===== src/rtl/mul_div_unit_if.sv =====
// Handshake/write-back bundle between the core and the iterative RV32M multiply/divide unit.
// The core drives the request side; the unit returns status and the register-file write port.
interface mul_div_unit_if #(
  parameter int XLEN = 32
);
  logic            start;
  logic [2:0]      funct3;
  logic [XLEN-1:0] op_a;
  logic [XLEN-1:0] op_b;
  logic [4:0]      rd_in;
  logic            busy;
  logic            done;
  logic            wb_enable;
  logic [4:0]      wb_addr;
  logic [XLEN-1:0] wb_data;

  modport master (
    output start, funct3, op_a, op_b, rd_in,
    input  busy, done, wb_enable, wb_addr, wb_data
  );

  modport slave (
    input  start, funct3, op_a, op_b, rd_in,
    output busy, done, wb_enable, wb_addr, wb_data
  );
endinterface


===== src/rtl/mul_div_unit.sv =====
// Iterative RV32M multiply/divide: one product/quotient bit per cycle on operand magnitudes,
// with sign fix-up and RISC-V special-case results applied in a final CALC cycle.
module mul_div_unit #(
  parameter int XLEN = 32
) (
  input  logic           clk,
  input  logic           reset,
  mul_div_unit_if.slave  bus
);

  localparam int              CNT_W = $clog2(XLEN + 1);
  localparam logic [CNT_W-1:0] LAST = CNT_W'(XLEN);

  typedef enum logic [1:0] {S_IDLE, S_CALC, S_DONE} state_e;

  state_e            state_q, state_d;
  logic [CNT_W-1:0]  cnt_q;
  logic [2:0]        f3_q;
  logic [4:0]        rd_q;
  logic [XLEN-1:0]   m_q;
  logic [2*XLEN-1:0] acc_q;
  logic              neg_q;
  logic              spc_q;
  logic [XLEN-1:0]   wb_data_q;

  // Operand decode at capture
  logic            is_div, a_sgn_op, b_sgn_op, a_neg, b_neg;
  logic            div0, ovf, spc, neg_d;
  logic [XLEN-1:0] a_mag, b_mag, spc_res;

  always_comb begin
    is_div   = bus.funct3[2];
    a_sgn_op = (bus.funct3 == 3'b001) || (bus.funct3 == 3'b010) ||
               (bus.funct3 == 3'b100) || (bus.funct3 == 3'b110);
    b_sgn_op = (bus.funct3 == 3'b001) || (bus.funct3 == 3'b100) || (bus.funct3 == 3'b110);
    a_neg    = a_sgn_op & bus.op_a[XLEN-1];
    b_neg    = b_sgn_op & bus.op_b[XLEN-1];
    a_mag    = a_neg ? -bus.op_a : bus.op_a;
    b_mag    = b_neg ? -bus.op_b : bus.op_b;
    div0     = is_div && (bus.op_b == '0);
    ovf      = is_div && !bus.funct3[0] && (bus.op_a == {1'b1, {(XLEN-1){1'b0}}}) &&
               (bus.op_b == '1);
    spc      = div0 || ovf;
    // Divide-by-zero: q=all-ones, r=dividend. Overflow: q=dividend (min int), r=0.
    if (div0) spc_res = bus.funct3[1] ? bus.op_a : '1;
    else      spc_res = bus.funct3[1] ? '0 : bus.op_a;
    // Remainder follows the dividend sign; quotient and products follow sign difference.
    neg_d    = (is_div && bus.funct3[1]) ? a_neg : (a_neg ^ b_neg);
  end

  // Iteration step and final fix-up
  logic [XLEN:0]     mul_sum, trial, diff;
  logic [2*XLEN-1:0] mul_next, div_next, prod;
  logic [XLEN-1:0]   quo, rem, mul_res, div_res, result;

  always_comb begin
    mul_sum  = {1'b0, acc_q[2*XLEN-1:XLEN]} + {1'b0, m_q};
    mul_next = acc_q[0] ? {mul_sum, acc_q[XLEN-1:1]} : {1'b0, acc_q[2*XLEN-1:1]};
    trial    = acc_q[2*XLEN-1:XLEN-1];
    diff     = trial - {1'b0, m_q};
    div_next = diff[XLEN] ? {trial[XLEN-1:0], acc_q[XLEN-2:0], 1'b0}
                          : {diff[XLEN-1:0],  acc_q[XLEN-2:0], 1'b1};
    prod     = neg_q ? -acc_q : acc_q;
    mul_res  = (f3_q[1:0] == 2'b00) ? prod[XLEN-1:0] : prod[2*XLEN-1:XLEN];
    quo      = acc_q[XLEN-1:0];
    rem      = acc_q[2*XLEN-1:XLEN];
    if (f3_q[1]) div_res = neg_q ? -rem : rem;
    else         div_res = neg_q ? -quo : quo;
    if (spc_q)        result = acc_q[XLEN-1:0];
    else if (f3_q[2]) result = div_res;
    else              result = mul_res;
  end

  always_ff @(posedge clk) begin
    if (reset) state_q <= S_IDLE;
    else       state_q <= state_d;
  end

  always_comb begin
    state_d = state_q;
    unique case (state_q)
      S_IDLE:  if (bus.start) state_d = S_CALC;
      S_CALC:  if (cnt_q == LAST) state_d = S_DONE;
      S_DONE:  state_d = S_IDLE;
      default: state_d = S_IDLE;
    endcase
  end

  always_comb begin
    bus.busy      = (state_q != S_IDLE);
    bus.done      = (state_q == S_DONE);
    bus.wb_enable = (state_q == S_DONE) && (rd_q != 5'd0);
    bus.wb_addr   = rd_q;
    bus.wb_data   = wb_data_q;
  end

  // Special cases preload the result and skip straight to the fix-up cycle.
  always_ff @(posedge clk) begin
    if (reset) begin
      cnt_q     <= '0;
      f3_q      <= '0;
      rd_q      <= '0;
      m_q       <= '0;
      acc_q     <= '0;
      neg_q     <= 1'b0;
      spc_q     <= 1'b0;
      wb_data_q <= '0;
    end else begin
      case (state_q)
        S_IDLE: if (bus.start) begin
          f3_q  <= bus.funct3;
          rd_q  <= bus.rd_in;
          neg_q <= neg_d;
          spc_q <= spc;
          cnt_q <= spc ? LAST : '0;
          m_q   <= is_div ? b_mag : a_mag;
          if (spc)         acc_q <= {{XLEN{1'b0}}, spc_res};
          else if (is_div) acc_q <= {{XLEN{1'b0}}, a_mag};
          else             acc_q <= {{XLEN{1'b0}}, b_mag};
        end
        S_CALC: begin
          if (cnt_q != LAST) begin
            acc_q <= f3_q[2] ? div_next : mul_next;
            cnt_q <= cnt_q + 1'b1;
          end else begin
            wb_data_q <= result;
          end
        end
        default: ;
      endcase
    end
  end

endmodule


===== src/flat_wrapper.sv =====
// flat-port wrapper written by rule: the top's interface ports become plain ports
module mul_div_unit_flat 
#(
  parameter int XLEN = 32
)
  (clk, reset, bus_start, bus_funct3, bus_op_a, bus_op_b, bus_rd_in, bus_busy, bus_done, bus_wb_enable, bus_wb_addr, bus_wb_data);
  mul_div_unit_if #(.XLEN(XLEN)) bus_i ();
  input  logic clk;
  input  logic reset;
  input wire logic [$bits(bus_i.start)-1:0] bus_start;
  input wire logic [$bits(bus_i.funct3)-1:0] bus_funct3;
  input wire logic [$bits(bus_i.op_a)-1:0] bus_op_a;
  input wire logic [$bits(bus_i.op_b)-1:0] bus_op_b;
  input wire logic [$bits(bus_i.rd_in)-1:0] bus_rd_in;
  output wire logic [$bits(bus_i.busy)-1:0] bus_busy;
  output wire logic [$bits(bus_i.done)-1:0] bus_done;
  output wire logic [$bits(bus_i.wb_enable)-1:0] bus_wb_enable;
  output wire logic [$bits(bus_i.wb_addr)-1:0] bus_wb_addr;
  output wire logic [$bits(bus_i.wb_data)-1:0] bus_wb_data;
  assign bus_i.start = bus_start;
  assign bus_i.funct3 = bus_funct3;
  assign bus_i.op_a = bus_op_a;
  assign bus_i.op_b = bus_op_b;
  assign bus_i.rd_in = bus_rd_in;
  assign bus_busy = bus_i.busy;
  assign bus_done = bus_i.done;
  assign bus_wb_enable = bus_i.wb_enable;
  assign bus_wb_addr = bus_i.wb_addr;
  assign bus_wb_data = bus_i.wb_data;
  mul_div_unit #(.XLEN(XLEN)) u_core (.clk(clk), .reset(reset), .bus(bus_i));
endmodule

===== config.mk =====
export PLATFORM = asap7
export DESIGN_NAME = mul_div_unit_flat
export DESIGN_NICKNAME = d
export VERILOG_FILES = /design/src/rtl/mul_div_unit_if.sv /design/src/rtl/mul_div_unit.sv /design/src/flat_wrapper.sv
export SDC_FILE = /design/constraint.sdc
export NUM_CORES = 1
export LEC_CHECK = 0
export BUFFER_PORTS_ARGS = -buffer_cell BUFx2_ASAP7_75t_R
export CELL_PAD_IN_SITES_DETAIL_PLACEMENT = 1
export CELL_PAD_IN_SITES_GLOBAL_PLACEMENT = 2
export CORE_ASPECT_RATIO = 0.7
export CORE_MARGIN = 2
export CORE_UTILIZATION = 37
export CORNER = WC
export CTS_CLUSTER_DIAMETER = 50
export CTS_CLUSTER_SIZE = 30
export DETAILED_ROUTE_END_ITERATION = 6
export GPL_ROUTABILITY_DRIVEN = 0
export PLACE_DENSITY = 0.81
export SLEW_MARGIN = 30
export SYNTH_ARGS = -nofsm -noshare
export SYNTH_HDL_FRONTEND = slang
export SYNTH_SLANG_ARGS = --single-unit

===== constraint.sdc =====
# times in ps, capacitances in fF
create_clock -name clk -period 650 [get_ports clk]
set_input_delay 97.5 -clock clk [delete_from_list [all_inputs] [get_ports clk]]
set_output_delay 97.5 -clock clk [all_outputs]
set_load 5 [all_outputs]

==> reports/qor_table.md, run 1 <==
| Metric | Value | Unit |
|:---|:---|:---|
| Final Hold Fails | 0 | - |
| CTS buffer count | 17 | - |
| Area of the mapped netlist | 281.1 | um^2 |
| Synthesized area per cell | 0.1146 | um^2 |
| Initial Util | 0.3769 | - |
| Non-filler cells, final | 3009 | - |
| CTS tree | done | - |
| CP max stage delay | 113 | ps |
| Fraction of power spent switching nets | 0.3667 | - |
| Nature of the critical path endpoint | register | - |
| Final Power | 1.069 | mW |
| Critical path's top delay family | compound AO/OA/AOI/OAI gates | - |
| Arr. time, crit path | 810 | ps |
| IR drop worst, VDD | 2.291 | mV |
| Placed Cells incl. Taps | 2926 | - |
| Final-report setup violation count | 36 | - |
| First-pass GRT wire length | 14580 | um |
| Number of global-route vias before repair | 22619 | - |
| DRC viols | 0 | - |
| Cell types occupying the most area after synthesis | DFFHQNx1, XNOR2x2, AO21x1, BUFx2, AND2x2 | - |
| Worst-margin pin slew | 197.2 | ps |
| Violation count after the first detailed-routing iteration | 705 | - |
| Power share of the clock group | 0.260 | - |
| Number of diodes added for antenna fixing | 0 | - |
| Root Buffer Master | BUFx8 | - |
| Achievable clock frequency | 1430 | MHz |
| Async set-reset flop share out of synthesis | 0 | - |
| Fraction of layout cells with a size suffix above 1 | 0.5443 | - |
| Remaining Overflow, GRT | 0 | - |
| Number of sinks driven by the clock tree | 146 | - |
| Number of buffers inserted by port buffering | 114 | - |
| Io pins | 115 | - |
| Outcome | finished with violations | - |
| Vias/cell | 8.789 | - |
| Minimum setup slack in the final design | -49.38 | ps |
| Violations in the final reports | setup timing | - |
| Hold/Removal Path Class | input port to register | - |
| First-pass iteration count of the detailed router | 4 | - |
| Design area | 325.8 | um^2 |
| Number of warnings reported in the yosys synthesis log | 1 | - |
| Dominant cell by count in the synthesized netlist | BUFx2 | - |
| Flip-flop cell with the highest count after synthesis | DFFHQNx1 | - |
| Die area | 999.7 | um^2 |
| Total of fill cells in the finished design | 4950 | - |
| Shortest period the worst path allows | 699.4 | ps |
| Combinational Power Share | 0.511 | - |
| Setup repair after global routing missed its margin | true | - |
| Part of the Yosys area used for sequential elements | 0.1515 | - |
| DP HPWL | 8328 | um |
| Seq pwr share | 0.229 | - |
| Post-synthesis register bit count | 146 | - |
| Post-synthesis instance total | 2453 | - |
| Post-Route Skew | 9.895 | ps |
| Worst-path clk slew | 21 | ps |
| Max stage delay cell, worst path | DFFHQNx1 | - |
| P_sw | 0.3920 | mW |
| Class of the most critical setup path | register to register | - |
| CP Data Required Time | 760 | ps |
| Number of rows in the core area | 84 | - |
| Total power density per cell area | 3280 | mW/mm^2 |
| Share of the clock period used by the worst path after layout | 1.076 | - |
| Number of max-slew violations in the final report | 0 | - |
| H-tree level count | 4 | - |
| Remaining antenna violation count | 0 | - |
| Crit path launch type | register | - |
| Worst setup timing slack at the placement stage | -46.82 | ps |
| Largest net degree at the start of global routing | 59 | - |
| Synth cell count leaders | BUFx2, XNOR2x2, AO21x1, AND2x2 | - |
| Aggregate negative setup slack | -833.2 | ps |
| Sequential Area | 42.65 | um^2 |
| Share of the synthesized area in the top cell type | 0.1515 | - |
| Routed wire per std cell | 3.440 | um |
| Cell type contributing the most total cell area after synthesis | DFFHQNx1 | - |
| Dpl cell area | 310.0 | um^2 |
| Core ar. | 745.9 | um^2 |
| Worst slew margin | 0.3838 | - |
| Number of nets at the end of the flow | 2862 | - |
| Synthesis-to-finish area growth | 15.92 | % |
| Worst-path cell chain | BUFx3, XNOR2x2, OR4x1, OA211x2, OAI21x1, AOI211x1, BUFx3, OA31x2, XNOR2x2, OR3x1, AO31x2, OA211x2 | - |
| Cell-internal power | 0.6723 | mW |
| Clock latency at the later pin of the worst-skew pair | 121 | ps |
| Multi-input combinational cell area | 215.4 | um^2 |
| Buffering stage count on the worst path with inverters included | 2 | - |
| Worst-path maximum fanout | 5 | - |
| Lkg Pwr | 4606 | nW |
| Vias after detailed routing | 26445 | - |
| CTS Buffer Depth | 2 | - |
| Post-synth net total | 2530 | - |
| Horiz. Die Dim | 36.94 | um |
| Height of the chip | 27.06 | um |
| Max-capacitance violation count | 0 | - |
| Total Routed Length | 10350 | um |
| Aggregate global-route resource usage | 0.1192 | - |
| Synth unique cells | 48 | - |
-- power by group through the flow --
stage	sequential (mW)	combinational, mW	clock [mW]
6_report	0.245	0.547	0.278
2_1_floorplan	0.247	0.401	0
3_3_place_gp	0.251	0.506	0
3_5_place_dp	0.251	0.511	0
4_1_cts	0.244	0.527	0.278
5_1_grt	0.245	0.561	0.286
-- layout by cell type, fill, tap and decap left out, types with 6 or more instances in the layout --
cell      count
MAJx2        35
OAI22x1      12
AO31x2        6
AO21x1      200
AOI22x1      10
BUFx2       433
OA22x2       15
OA21x2      152
INVx1       142
OR4x1        30
AND4x1       71
XOR2x2       59
AO32x1       23
OR3x1       140
NOR2x1       65
AO22x1       16
BUFx6f       47
NAND2x1     150
OR5x1         7
INVx2         6
AND2x2      178
BUFx16f      16
AND2x4       15
OR2x2        59
AOI21x1      34
AND5x1       18
AO221x1      37
BUFx3        61
AO222x2      11
OA211x2     136
DFFHQNx1    143
XNOR2x2     222
NAND3x1       9
AND3x1       88
AOI211x1     28
OAI21x1      43
-- path summary, 6_finish.rpt --
kind	start	to	slack, ps	cells past startpoint
setup / recovery	u_core.acc_q[36]$_SDFFE_PP0P_	u_core.acc_q[57]$_SDFFE_PP0P_	-49	12
hold / removal	reset	u_core.bus.wb_data[6]$_SDFFE_PP0P_	39	2
setup reg to reg	u_core.acc_q[36]$_SDFFE_PP0P_	u_core.acc_q[57]$_SDFFE_PP0P_	-49	12
hold reg to reg	u_core.bus.wb_data[3]$_SDFFE_PP0P_	u_core.bus.wb_data[3]$_SDFFE_PP0P_	86	1
-- kinds of logic (layout without fill, tap and decap cells) --
family,Yosys count,after routing,share of synthesized area
AND/OR/NAND/NOR,848,848,0.2761
buffers and inverters,395,740,0.08807
adder cells (fa/ha/maj),37,37,0.01779
AO/OA/AOI/OAI,745,745,0.3057
XOR/XNOR,282,282,0.1609
flip-flops,146,146,0.1515
-- final cells by class --
cell class,count,area share
multi-input combinational,1912,0.6611
inverter,152,0.02116
tap,211,0.01888
timing repair buffer,556,0.1428
clock inverter,13,0.007383
sequential,146,0.1309
clock buffer,19,0.01785
-- sequential cells by signal (all words and copies together), names as in the netlist --
register	flops
u_core.acc_q	64
u_core.bus.wb_addr	5
u_core.bus.wb_data	32
u_core.cnt_q	6
u_core.f3_q	3
u_core.m_q	32
u_core.neg_q	1
u_core.spc_q	1
u_core.state_q	2
-- worst reg2reg max path, stage delays in order, from the launching register on --
cell	delay [ps]
DFFHQNx1	113
BUFx3	49
XNOR2x2	55
OR4x1	62
OA211x2	61
OAI21x1	32
AOI211x1	64
BUFx3	51
OA31x2	37
XNOR2x2	44
OR3x1	46
AO31x2	32
OA211x2	47
-- layer usage --
layer,up-vias,global-route usage,wire length [um]
M4,169,0.06178,1818
M3,2227,0.2002,4218
M1,9369,-,-
M2,14664,0.3058,4097
M7,-,0,0
M6,0,0.003073,39
M5,16,0.01595,179
-- what timing repair did --
item | 4_1_cts | 5_1_grt
pin swaps | 42 | 43
gates cloned | 3 | 0
endpoints found under the setup margin | 42 | 42
resized for setup | 40 | 36
hold buffers | 0 | 0
setup buffers | 29 | 11
-- through the flow --
| stage | util | hold WS (ps) |
|---|---|---|
| 3_5_place_dp | 0.4156 | 86.55 |
| 4_1_cts | 0.4318 | 32.59 |
| 5_1_grt | 0.4369 | 33.85 |
| 3_3_place_gp | 0.4156 | 85.64 |
| 6_report | 0.4369 | 38.94 |
| 2_1_floorplan | - | 82.47 |
Note: power is estimated with default switching activity, not from simulation.
==> run 2, diff against run 1 <==
--- a/config.mk
+++ b/config.mk
@@ -18,2 +18,3 @@
 export GPL_ROUTABILITY_DRIVEN = 0
+export GPL_TIMING_DRIVEN = 0
 export PLACE_DENSITY = 0.81
--- a/constraint.sdc
+++ b/constraint.sdc
@@ -4,2 +4,2 @@
 set_output_delay 97.5 -clock clk [all_outputs]
-set_load 5 [all_outputs]
+set_load 2 [all_outputs]
==> run 2 against run 1 <==
  * The flow still finishes with violations (setup timing)
  * Worst hold slack improved by 20 ps
  * Non-clock buffer count fell by 106
  * Cell count fell by 3.5%
  * Critical path depth rose by 3
  * Setup slack got worse by 24 ps
  * Sequential cell count did not move
  * Global-route usage rose by 1.5 points
  * Critical path type unchanged
  * Wire length rose by 13%
  * Die area did not move
  * Combinational power barely moved
==> reports/qor_table.md, run 2 (synthesized netlist as in run 1, its figures left out) <==
| Metric | Value | Unit | vs previous |
|:---|:---|:---|:---|
| Vias after detailed routing | 27027 | - | +2.2% |
| Worst-path maximum fanout | 8 | - | +3 |
| Lkg Pwr | 4421 | nW | -4.0% |
| Number of rows in the core area | 84 | - | unchanged |
| Worst-path clk slew | 21 | ps | about the same |
| Worst min-delay path startpoint | bus_funct3[1] | - |  |
| Minimum setup slack in the final design | -73.12 | ps | -23.74 ps |
| Hold/Removal Path Class | input port to register | - |  |
| Io pins | 115 | - | unchanged |
| DRC viols | 0 | - | unchanged |
| Worst-margin pin slew | 169.7 | ps | -27.49 ps |
| H-tree level count | 4 | - | unchanged |
| Achievable clock frequency | 1383 | MHz | -3.3% |
| Startpoint of the lowest-slack register-to-register path | u_core.m_q[0]$_SDFFE_PP0P_ | - |  |
| Most flop-heavy register | u_core.acc_q | - |  |
| Initial Util | 0.3769 | - | unchanged |
| Synthesis-to-finish area growth | 13.41 | % |  |
| Outcome | finished with violations | - |  |
| Vias/cell | 9.307 | - | +5.9% |
| Worst Hold Endpoint | u_core.acc_q[31]$_SDFFE_PP0P_ | - |  |
| First-pass GRT wire length | 15870 | um | +8.9% |
| Reg2Reg Capture Point | u_core.acc_q[37]$_SDFFE_PP0P_ | - |  |
| Class of the most critical setup path | register to register | - |  |
| Aggregate negative setup slack | -1728 | ps | -894.3 ps |
| Most common library cell in the layout ignoring fill and taps | BUFx2 | - |  |
| Total power density per cell area | 3383 | mW/mm^2 | +3.1% |
| Die area | 999.7 | um^2 | unchanged |
| Violations in the final reports | setup timing | - |  |
| Nature of the critical path endpoint | register | - |  |
| Number of buffers inserted by port buffering | 111 | - | -2.6% |
| Number of global-route vias before repair | 22912 | - | +1.3% |
| Height of the chip | 27.06 | um | unchanged |
| Largest net degree at the start of global routing | 17 | - | -71% |
| Max-capacitance violation count | 0 | - | unchanged |
| CTS Buffer Depth | 2 | - | unchanged |
| Horiz. Die Dim | 36.94 | um | unchanged |
| First-pass iteration count of the detailed router | 5 | - | +1 |
| Leading cell types in the layout, fill and taps excluded | BUFx2, XNOR2x2, AO21x1 | - |  |
| Aggregate global-route resource usage | 0.1340 | - | +0.01478 |
| Post-Route Skew | 14.36 | ps | +4.462 ps |
| Setup repair after global routing missed its margin | true | - |  |
| Number of diodes added for antenna fixing | 0 | - | unchanged |
| Core ar. | 745.9 | um^2 | unchanged |
| Largest register FFs | 64 | - | unchanged |
| Worst hold path depth | 4 | - | +2 |
| Number of nets at the end of the flow | 2757 | - | -3.7% |
| Final-report setup violation count | 34 | - | -5.6% |
| CP max stage delay | 83 | ps | -30 ps |
| Crit path launch type | register | - |  |
| CTS buffer count | 17 | - | unchanged |
| Fraction of layout cells with a size suffix above 1 | 0.5403 | - | -0.004028 |
| Cells on worst reg2reg path | 15 | - | +3 |
| IR drop worst, VDD | 2.742 | mV | +20% |
| Violation count after the first detailed-routing iteration | 722 | - | +2.4% |
| Remaining antenna violation count | 0 | - | unchanged |
| Final Hold Fails | 0 | - | unchanged |
| Worst slew margin | 0.4698 | - | +0.08592 |
| Arr. time, crit path | 813 | ps | +3 ps |
| Number of max-slew violations in the final report | 0 | - | unchanged |
| Remaining Overflow, GRT | 0 | - | unchanged |
| CP Data Required Time | 740 | ps | -21 ps |
| Clock latency at the later pin of the worst-skew pair | 123 | ps | +2 ps |
| Share of the clock period used by the worst path after layout | 1.112 | - | +0.03652 |
| Worst-path cell chain | BUFx3, INVx3, AND2x4, FAx1, MAJx2, MAJx2, AO21x2, AO211x2, AOI21x1, XNOR2x2, BUFx6f, BUFx12f, OA21x2, OR3x1, AOI21x1 | - |  |
| Total Routed Length | 11750 | um | +13% |
| CTS tree | done | - |  |
| Routed wire per std cell | 4.044 | um | +18% |
| DP HPWL | 9295 | um | +12% |
| Flop-to-flop setup slack | -73 | ps | -24 ps |
| Shortest period the worst path allows | 723.1 | ps | +23.74 ps |
| Non-filler cells, final | 2904 | - | -3.5% |
| Total of fill cells in the finished design | 4886 | - | -1.3% |
| Root Buffer Master | BUFx8 | - |  |
| Max stage delay cell, worst path | DFFHQNx1 | - |  |
| Placed Cells incl. Taps | 2775 | - | -5.2% |
| Number of sinks driven by the clock tree | 146 | - | unchanged |
==> run 2: cell types whose count changed in the layout (fill, tap and decap cells not counted), moves of 7 or more <==
cell	change
BUFx2	-60
BUFx3	-27
BUFx6f	-15
DFFHQNx1	-7
DFFHQNx2	+9
INVx1	-8
==> run 2: routing by layer <==
layer	wire, um	GRT usage
M7	0	0
M3	4861	0.2333
M6	21	0.0009218
M4	2104	0.07698
M2	4567	0.3294
M5	189	0.01702
==> run 2: worst max-delay path by stage <==
stage / start / endpoint / slack [ps] / depth (start not counted)
after floorplan: bus_op_a[1] / u_core.acc_q[27]$_SDFFE_PP0P_ / -55 / 11
after global placement: u_core.m_q[0]$_SDFFE_PP0P_ / u_core.acc_q[59]$_SDFFE_PP0P_ / -156 / 14
after detailed placement: u_core.m_q[0]$_SDFFE_PP0P_ / u_core.acc_q[59]$_SDFFE_PP0P_ / -162 / 14
after CTS: u_core.acc_q[32]$_SDFFE_PP0P_ / u_core.bus.wb_data[28]$_SDFFE_PP0P_ / -55 / 12
after global routing: u_core.m_q[0]$_SDFFE_PP0P_ / u_core.acc_q[37]$_SDFFE_PP0P_ / -74 / 15
final: u_core.m_q[0]$_SDFFE_PP0P_ / u_core.acc_q[37]$_SDFFE_PP0P_ / -73 / 15
==> run 2: worst max-delay path, delay by kind of cell, from the launching register on <==
family,cells,cell delay [ps]
AND/OR/NAND/NOR,2,75
buffers and inverters,4,128
XOR/XNOR,1,76
flip-flops,1,83
adder cells (fa/ha/maj),3,140
AO/OA/AOI/OAI,5,186
==> run 2: power by group <==
part	internal, mW	switching [mW]
sequential	0.229	0.0162
clock	0.167	0.116
combinational	0.271	0.274
total	0.668	0.406
==> run 2: through the flow <==
stage / power (mW) / cell area, um^2 / utilization / hold WS [ps] / setup slack (ps)
after floorplan: 0.6476 / 282.6 / - / 82.47 / -54.68
after global placement: 0.7435 / 296.8 / 0.3980 / 85.49 / -155.9
after detailed placement: 0.7463 / 296.8 / 0.3980 / 85.70 / -162.0
after CTS: 1.050 / 313.4 / 0.4202 / 55.57 / -55.20
after global routing: 1.095 / 318.8 / 0.4274 / 57.11 / -74.20
final: 1.078 / 318.8 / 0.4274 / 58.93 / -73.12
==> run 2: timing repair <==
item / CTS / global route
gates resized for setup: 106 / 57
gates cloned: 3 / 1
setup buffers: 62 / 42
pin swaps: 48 / 55
hold buffers: 0 / 0
endpoints found under the setup margin: 69 / 61
==> run 2: layout make-up <==
| type | count | area, um^2 | area share |
|---|---|---|---|
| clock inverter | 10 | 2.435 | 0.007638 |
| inverter | 152 | 7.115 | 0.02232 |
| buffer | 233 | 19.13 | 0.06000 |
| sequential | 146 | 42.72 | 0.1340 |
| multi-input combinational | 1913 | 217.4 | 0.6819 |
| tap | 211 | 6.153 | 0.01930 |
| timing repair buffer | 217 | 17.71 | 0.05557 |
| clock buffer | 22 | 6.153 | 0.01930 |
==> run 3, diff against run 2 <==
- CORE_UTILIZATION: 37 -> 41
- PLACE_DENSITY: 0.81 -> 0.85
- clock period: 650 -> 677 ps (I/O delays scaled with it)
==> run 3 against run 2 <==
  * The run still ends with setup timing unresolved
  * Register-to-register slack gained 37 ps
  * Total power shrank 4.5%
  * Cell area shrank 0.91%
  * Die area shrank 8.5%
  * Sequential power shrank 4%
  * Critical path depth shrank 1
  * Critical path type unchanged
  * Largest cell class unchanged
  * Largest power group unchanged
==> reports/qor_table.md, run 3 (synthesized netlist as in run 1, its figures left out) <==
| Metric | Value | Unit | vs previous |
|:---|:---|:---|:---|
| Outcome | finished with violations | - |  |
| Violations in the final reports | setup timing | - |  |
| Total Routed Length | 11490 | um | -2.2% |
| Core ar. | 674.2 | um^2 | -9.6% |
| Fraction of power spent switching nets | 0.3764 | - | -0.0004263 |
| DP HPWL | 9113 | um | -2.0% |
| Most common library cell in the layout ignoring fill and taps | BUFx2 | - |  |
| Non-filler cells, final | 2885 | - | -0.65% |
| Hold/Removal Path Class | input port to register | - |  |
| WL M4 | 2071 | um | -1.6% |
| P_sw | 0.3876 | mW | -4.6% |
| Crit path launch type | register | - |  |
| Worst hold path depth | 4 | - | unchanged |
| Final-report setup violation count | 33 | - | -2.9% |
| Routed wire per std cell | 3.981 | um | -1.6% |
| Total power density per cell area | 3260 | mW/mm^2 | -3.6% |
| First-pass GRT wire length | 15670 | um | -1.3% |
| Die area | 914.4 | um^2 | -8.5% |
| Fraction of layout cells with a size suffix above 1 | 0.5335 | - | -0.006758 |
| Largest net degree at the start of global routing | 17 | - | unchanged |
| Post-Route Skew | 16.05 | ps | +1.690 ps |
| Combinational Power Share | 0.502 | - | -0.007 |
| Seq pwr share | 0.230 | - | +0.002 |
| Violation count after the first detailed-routing iteration | 730 | - | +1.1% |
| Vias after detailed routing | 27037 | - | +0.037% |
| Nature of the critical path endpoint | register | - |  |
| Reg2Reg Capture Point | u_core.acc_q[37]$_SDFFE_PP0P_ | - |  |
| Worst slew margin | 0.4798 | - | +0.01004 |
| Root Buffer Master | BUFx8 | - |  |
| Number of buffers inserted by port buffering | 111 | - | unchanged |
| CP max stage delay | 101 | ps | +18 ps |
| Minimum setup slack in the final design | -36.21 | ps | +36.91 ps |
| Max stage delay cell, worst path | DFFHQNx2 | - |  |
| Startpoint of the lowest-slack register-to-register path | u_core.acc_q[36]$_SDFFE_PP0P_ | - |  |
| Max-capacitance violation count | 0 | - | unchanged |
| Vias/cell | 9.372 | - | +0.70% |
| CTS Buffer Depth | 2 | - | unchanged |
| First-pass iteration count of the detailed router | 5 | - | unchanged |
| Most flop-heavy register | u_core.acc_q | - |  |
| Io pins | 115 | - | unchanged |
| CTS tree | done | - |  |
| Share of the clock period used by the worst path after layout | 1.053 | - | -0.05900 |
| Remaining antenna violation count | 0 | - | unchanged |
| Largest register FFs | 64 | - | unchanged |
| Setup repair after global routing missed its margin | true | - |  |
| Arr. time, crit path | 801 | ps | -12 ps |
| H-tree level count | 4 | - | unchanged |
| Worst-path clk slew | 28 | ps | +7 ps |
| DRT M2 WL | 4358 | um | -4.6% |
| Height of the chip | 25.91 | um | -4.3% |
| Initial Util | 0.4170 | - | +0.04007 |
| Class of the most critical setup path | register to register | - |  |
| Number of global-route vias before repair | 22761 | - | -0.66% |
| Number of diodes added for antenna fixing | 0 | - | unchanged |
| Worst setup timing slack at the placement stage | -123.5 | ps | +38.50 ps |
| Remaining Overflow, GRT | 0 | - | unchanged |
| Clock latency at the later pin of the worst-skew pair | 126 | ps | +3 ps |
| Lkg Pwr | 4367 | nW | -1.2% |
| CP Data Required Time | 765 | ps | +25 ps |
| Worst-path cell chain | BUFx6f, BUFx2, INVx3, AO22x2, AO32x1, AO21x2, AO211x2, AOI21x1, XNOR2x2, BUFx6f, BUFx12f, OA21x2, OR3x1, AOI21x1 | - |  |
| Dpl cell area | 295.6 | um^2 | -0.43% |
| Horiz. Die Dim | 35.30 | um | -4.5% |
| Worst-path maximum fanout | 8 | - | unchanged |
| Final Hold Fails | 0 | - | unchanged |
| Worst Hold Endpoint | u_core.acc_q[31]$_SDFFE_PP0P_ | - |  |
| Worst min-delay path startpoint | bus_funct3[1] | - |  |
| Power share of the clock group | 0.269 | - | +0.006 |
| IR drop worst, VDD | 1.985 | mV | -28% |
| Flop-to-flop setup slack | -36 | ps | +37 ps |
| Number of rows in the core area | 80 | - | -4.8% |
| Synthesis-to-finish area growth | 12.37 | % |  |
| Design area | 315.9 | um^2 | -0.91% |
| Cells on worst reg2reg path | 14 | - | -1 |
| Number of nets at the end of the flow | 2748 | - | -0.33% |
| Cell-internal power | 0.6378 | mW | -4.5% |
| Shortest period the worst path allows | 713.2 | ps | -9.908 ps |
| CTS buffer count | 17 | - | unchanged |
| Aggregate global-route resource usage | 0.1438 | - | +0.009835 |
| Length of routed M3 wiring | 4823 | um | -0.78% |
| Achievable clock frequency | 1402 | MHz | +1.4% |
| Number of max-slew violations in the final report | 0 | - | unchanged |
| DRC viols | 0 | - | unchanged |
| Placed Cells incl. Taps | 2765 | - | -0.36% |
| Leading cell types in the layout, fill and taps excluded | BUFx2, XNOR2x2, AO21x1 | - |  |
| Worst-margin pin slew | 166.5 | ps | -3.214 ps |
| Number of sinks driven by the clock tree | 146 | - | unchanged |
[run 3: repair_timing]
item	CTS	global route
resized for setup	101	40
gates cloned	2	0
hold buffers	0	0
endpoints found under the setup margin	62	48
setup buffers	48	47
pin swaps	57	69
[run 3: critical path, delay by kind of cell (launching register included)]
family / cells / cell delay (ps)
and+or+nand+nor: 1 / 47
DFF: 1 / 101
AOI/OAI and AO/OA: 7 / 282
xor gates and xnor gates: 1 / 77
buffers and inverters: 5 / 166
[run 3: cell type report]
class | count | area, um^2
buffer | 234 | 18.71
clock buffer | 21 | 6.182
clock inverter | 11 | 2.522
fill | 4667 | 358.3
inverter | 152 | 7.086
multi-input combinational | 1912 | 215.9
sequential | 146 | 42.66
tap | 201 | 5.861
timing repair buffer | 208 | 16.94
[run 3: power groups by stage]
| stage | registers, mW | clock network, mW | logic [mW] |
|---|---|---|---|
| after global placement | 0.243 | 0 | 0.465 |
| after global routing | 0.237 | 0.283 | 0.526 |
| after floorplan | 0.237 | 0 | 0.382 |
| final | 0.237 | 0.277 | 0.516 |
| after detailed placement | 0.243 | 0 | 0.469 |
| after CTS | 0.236 | 0.275 | 0.494 |
[run 3: how the worst max path moves through the flow]
stage / endpoint / from / cells past startpoint / slack, ps
detailed placement: u_core.acc_q[41]$_SDFFE_PP0P_ / u_core.m_q[0]$_SDFFE_PP0P_ / 14 / -124
global route: u_core.acc_q[61]$_SDFFE_PP0P_ / u_core.m_q[0]$_SDFFE_PP0P_ / 13 / -48
CTS: u_core.acc_q[61]$_SDFFE_PP0P_ / u_core.m_q[0]$_SDFFE_PP0P_ / 13 / -31
floorplan: u_core.acc_q[27]$_SDFFE_PP0P_ / bus_op_a[1] / 11 / -32
finish: u_core.acc_q[37]$_SDFFE_PP0P_ / u_core.acc_q[36]$_SDFFE_PP0P_ / 14 / -36
global placement: u_core.acc_q[40]$_SDFFE_PP0P_ / u_core.m_q[0]$_SDFFE_PP0P_ / 14 / -122
[run 3: stage by stage]
| stage | utilization | hold slack [ps] | total power, mW | setup TNS [ps] |
|---|---|---|---|---|
| final | 0.4685 | 53.64 | 1.030 | -625.4 |
| after detailed placement | 0.4384 | 85.85 | 0.7120 | -7005 |
| after CTS | 0.4613 | 52.93 | 1.005 | -424.1 |
| after global routing | 0.4685 | 52.41 | 1.046 | -793.2 |
| after floorplan | - | 82.47 | 0.6189 | -148.5 |
| after global placement | 0.4384 | 85.43 | 0.7077 | -6876 |
[run 3: per-layer routing]
metal  share of wire  vias up  GRT usage
M1                 -     9140          -
M2              0.38    15022     0.3526
M3              0.42     2633     0.2517
M4              0.18      226    0.08130
M5             0.019       14    0.02117
M6           0.00078        2          0
M7                 0        -          0
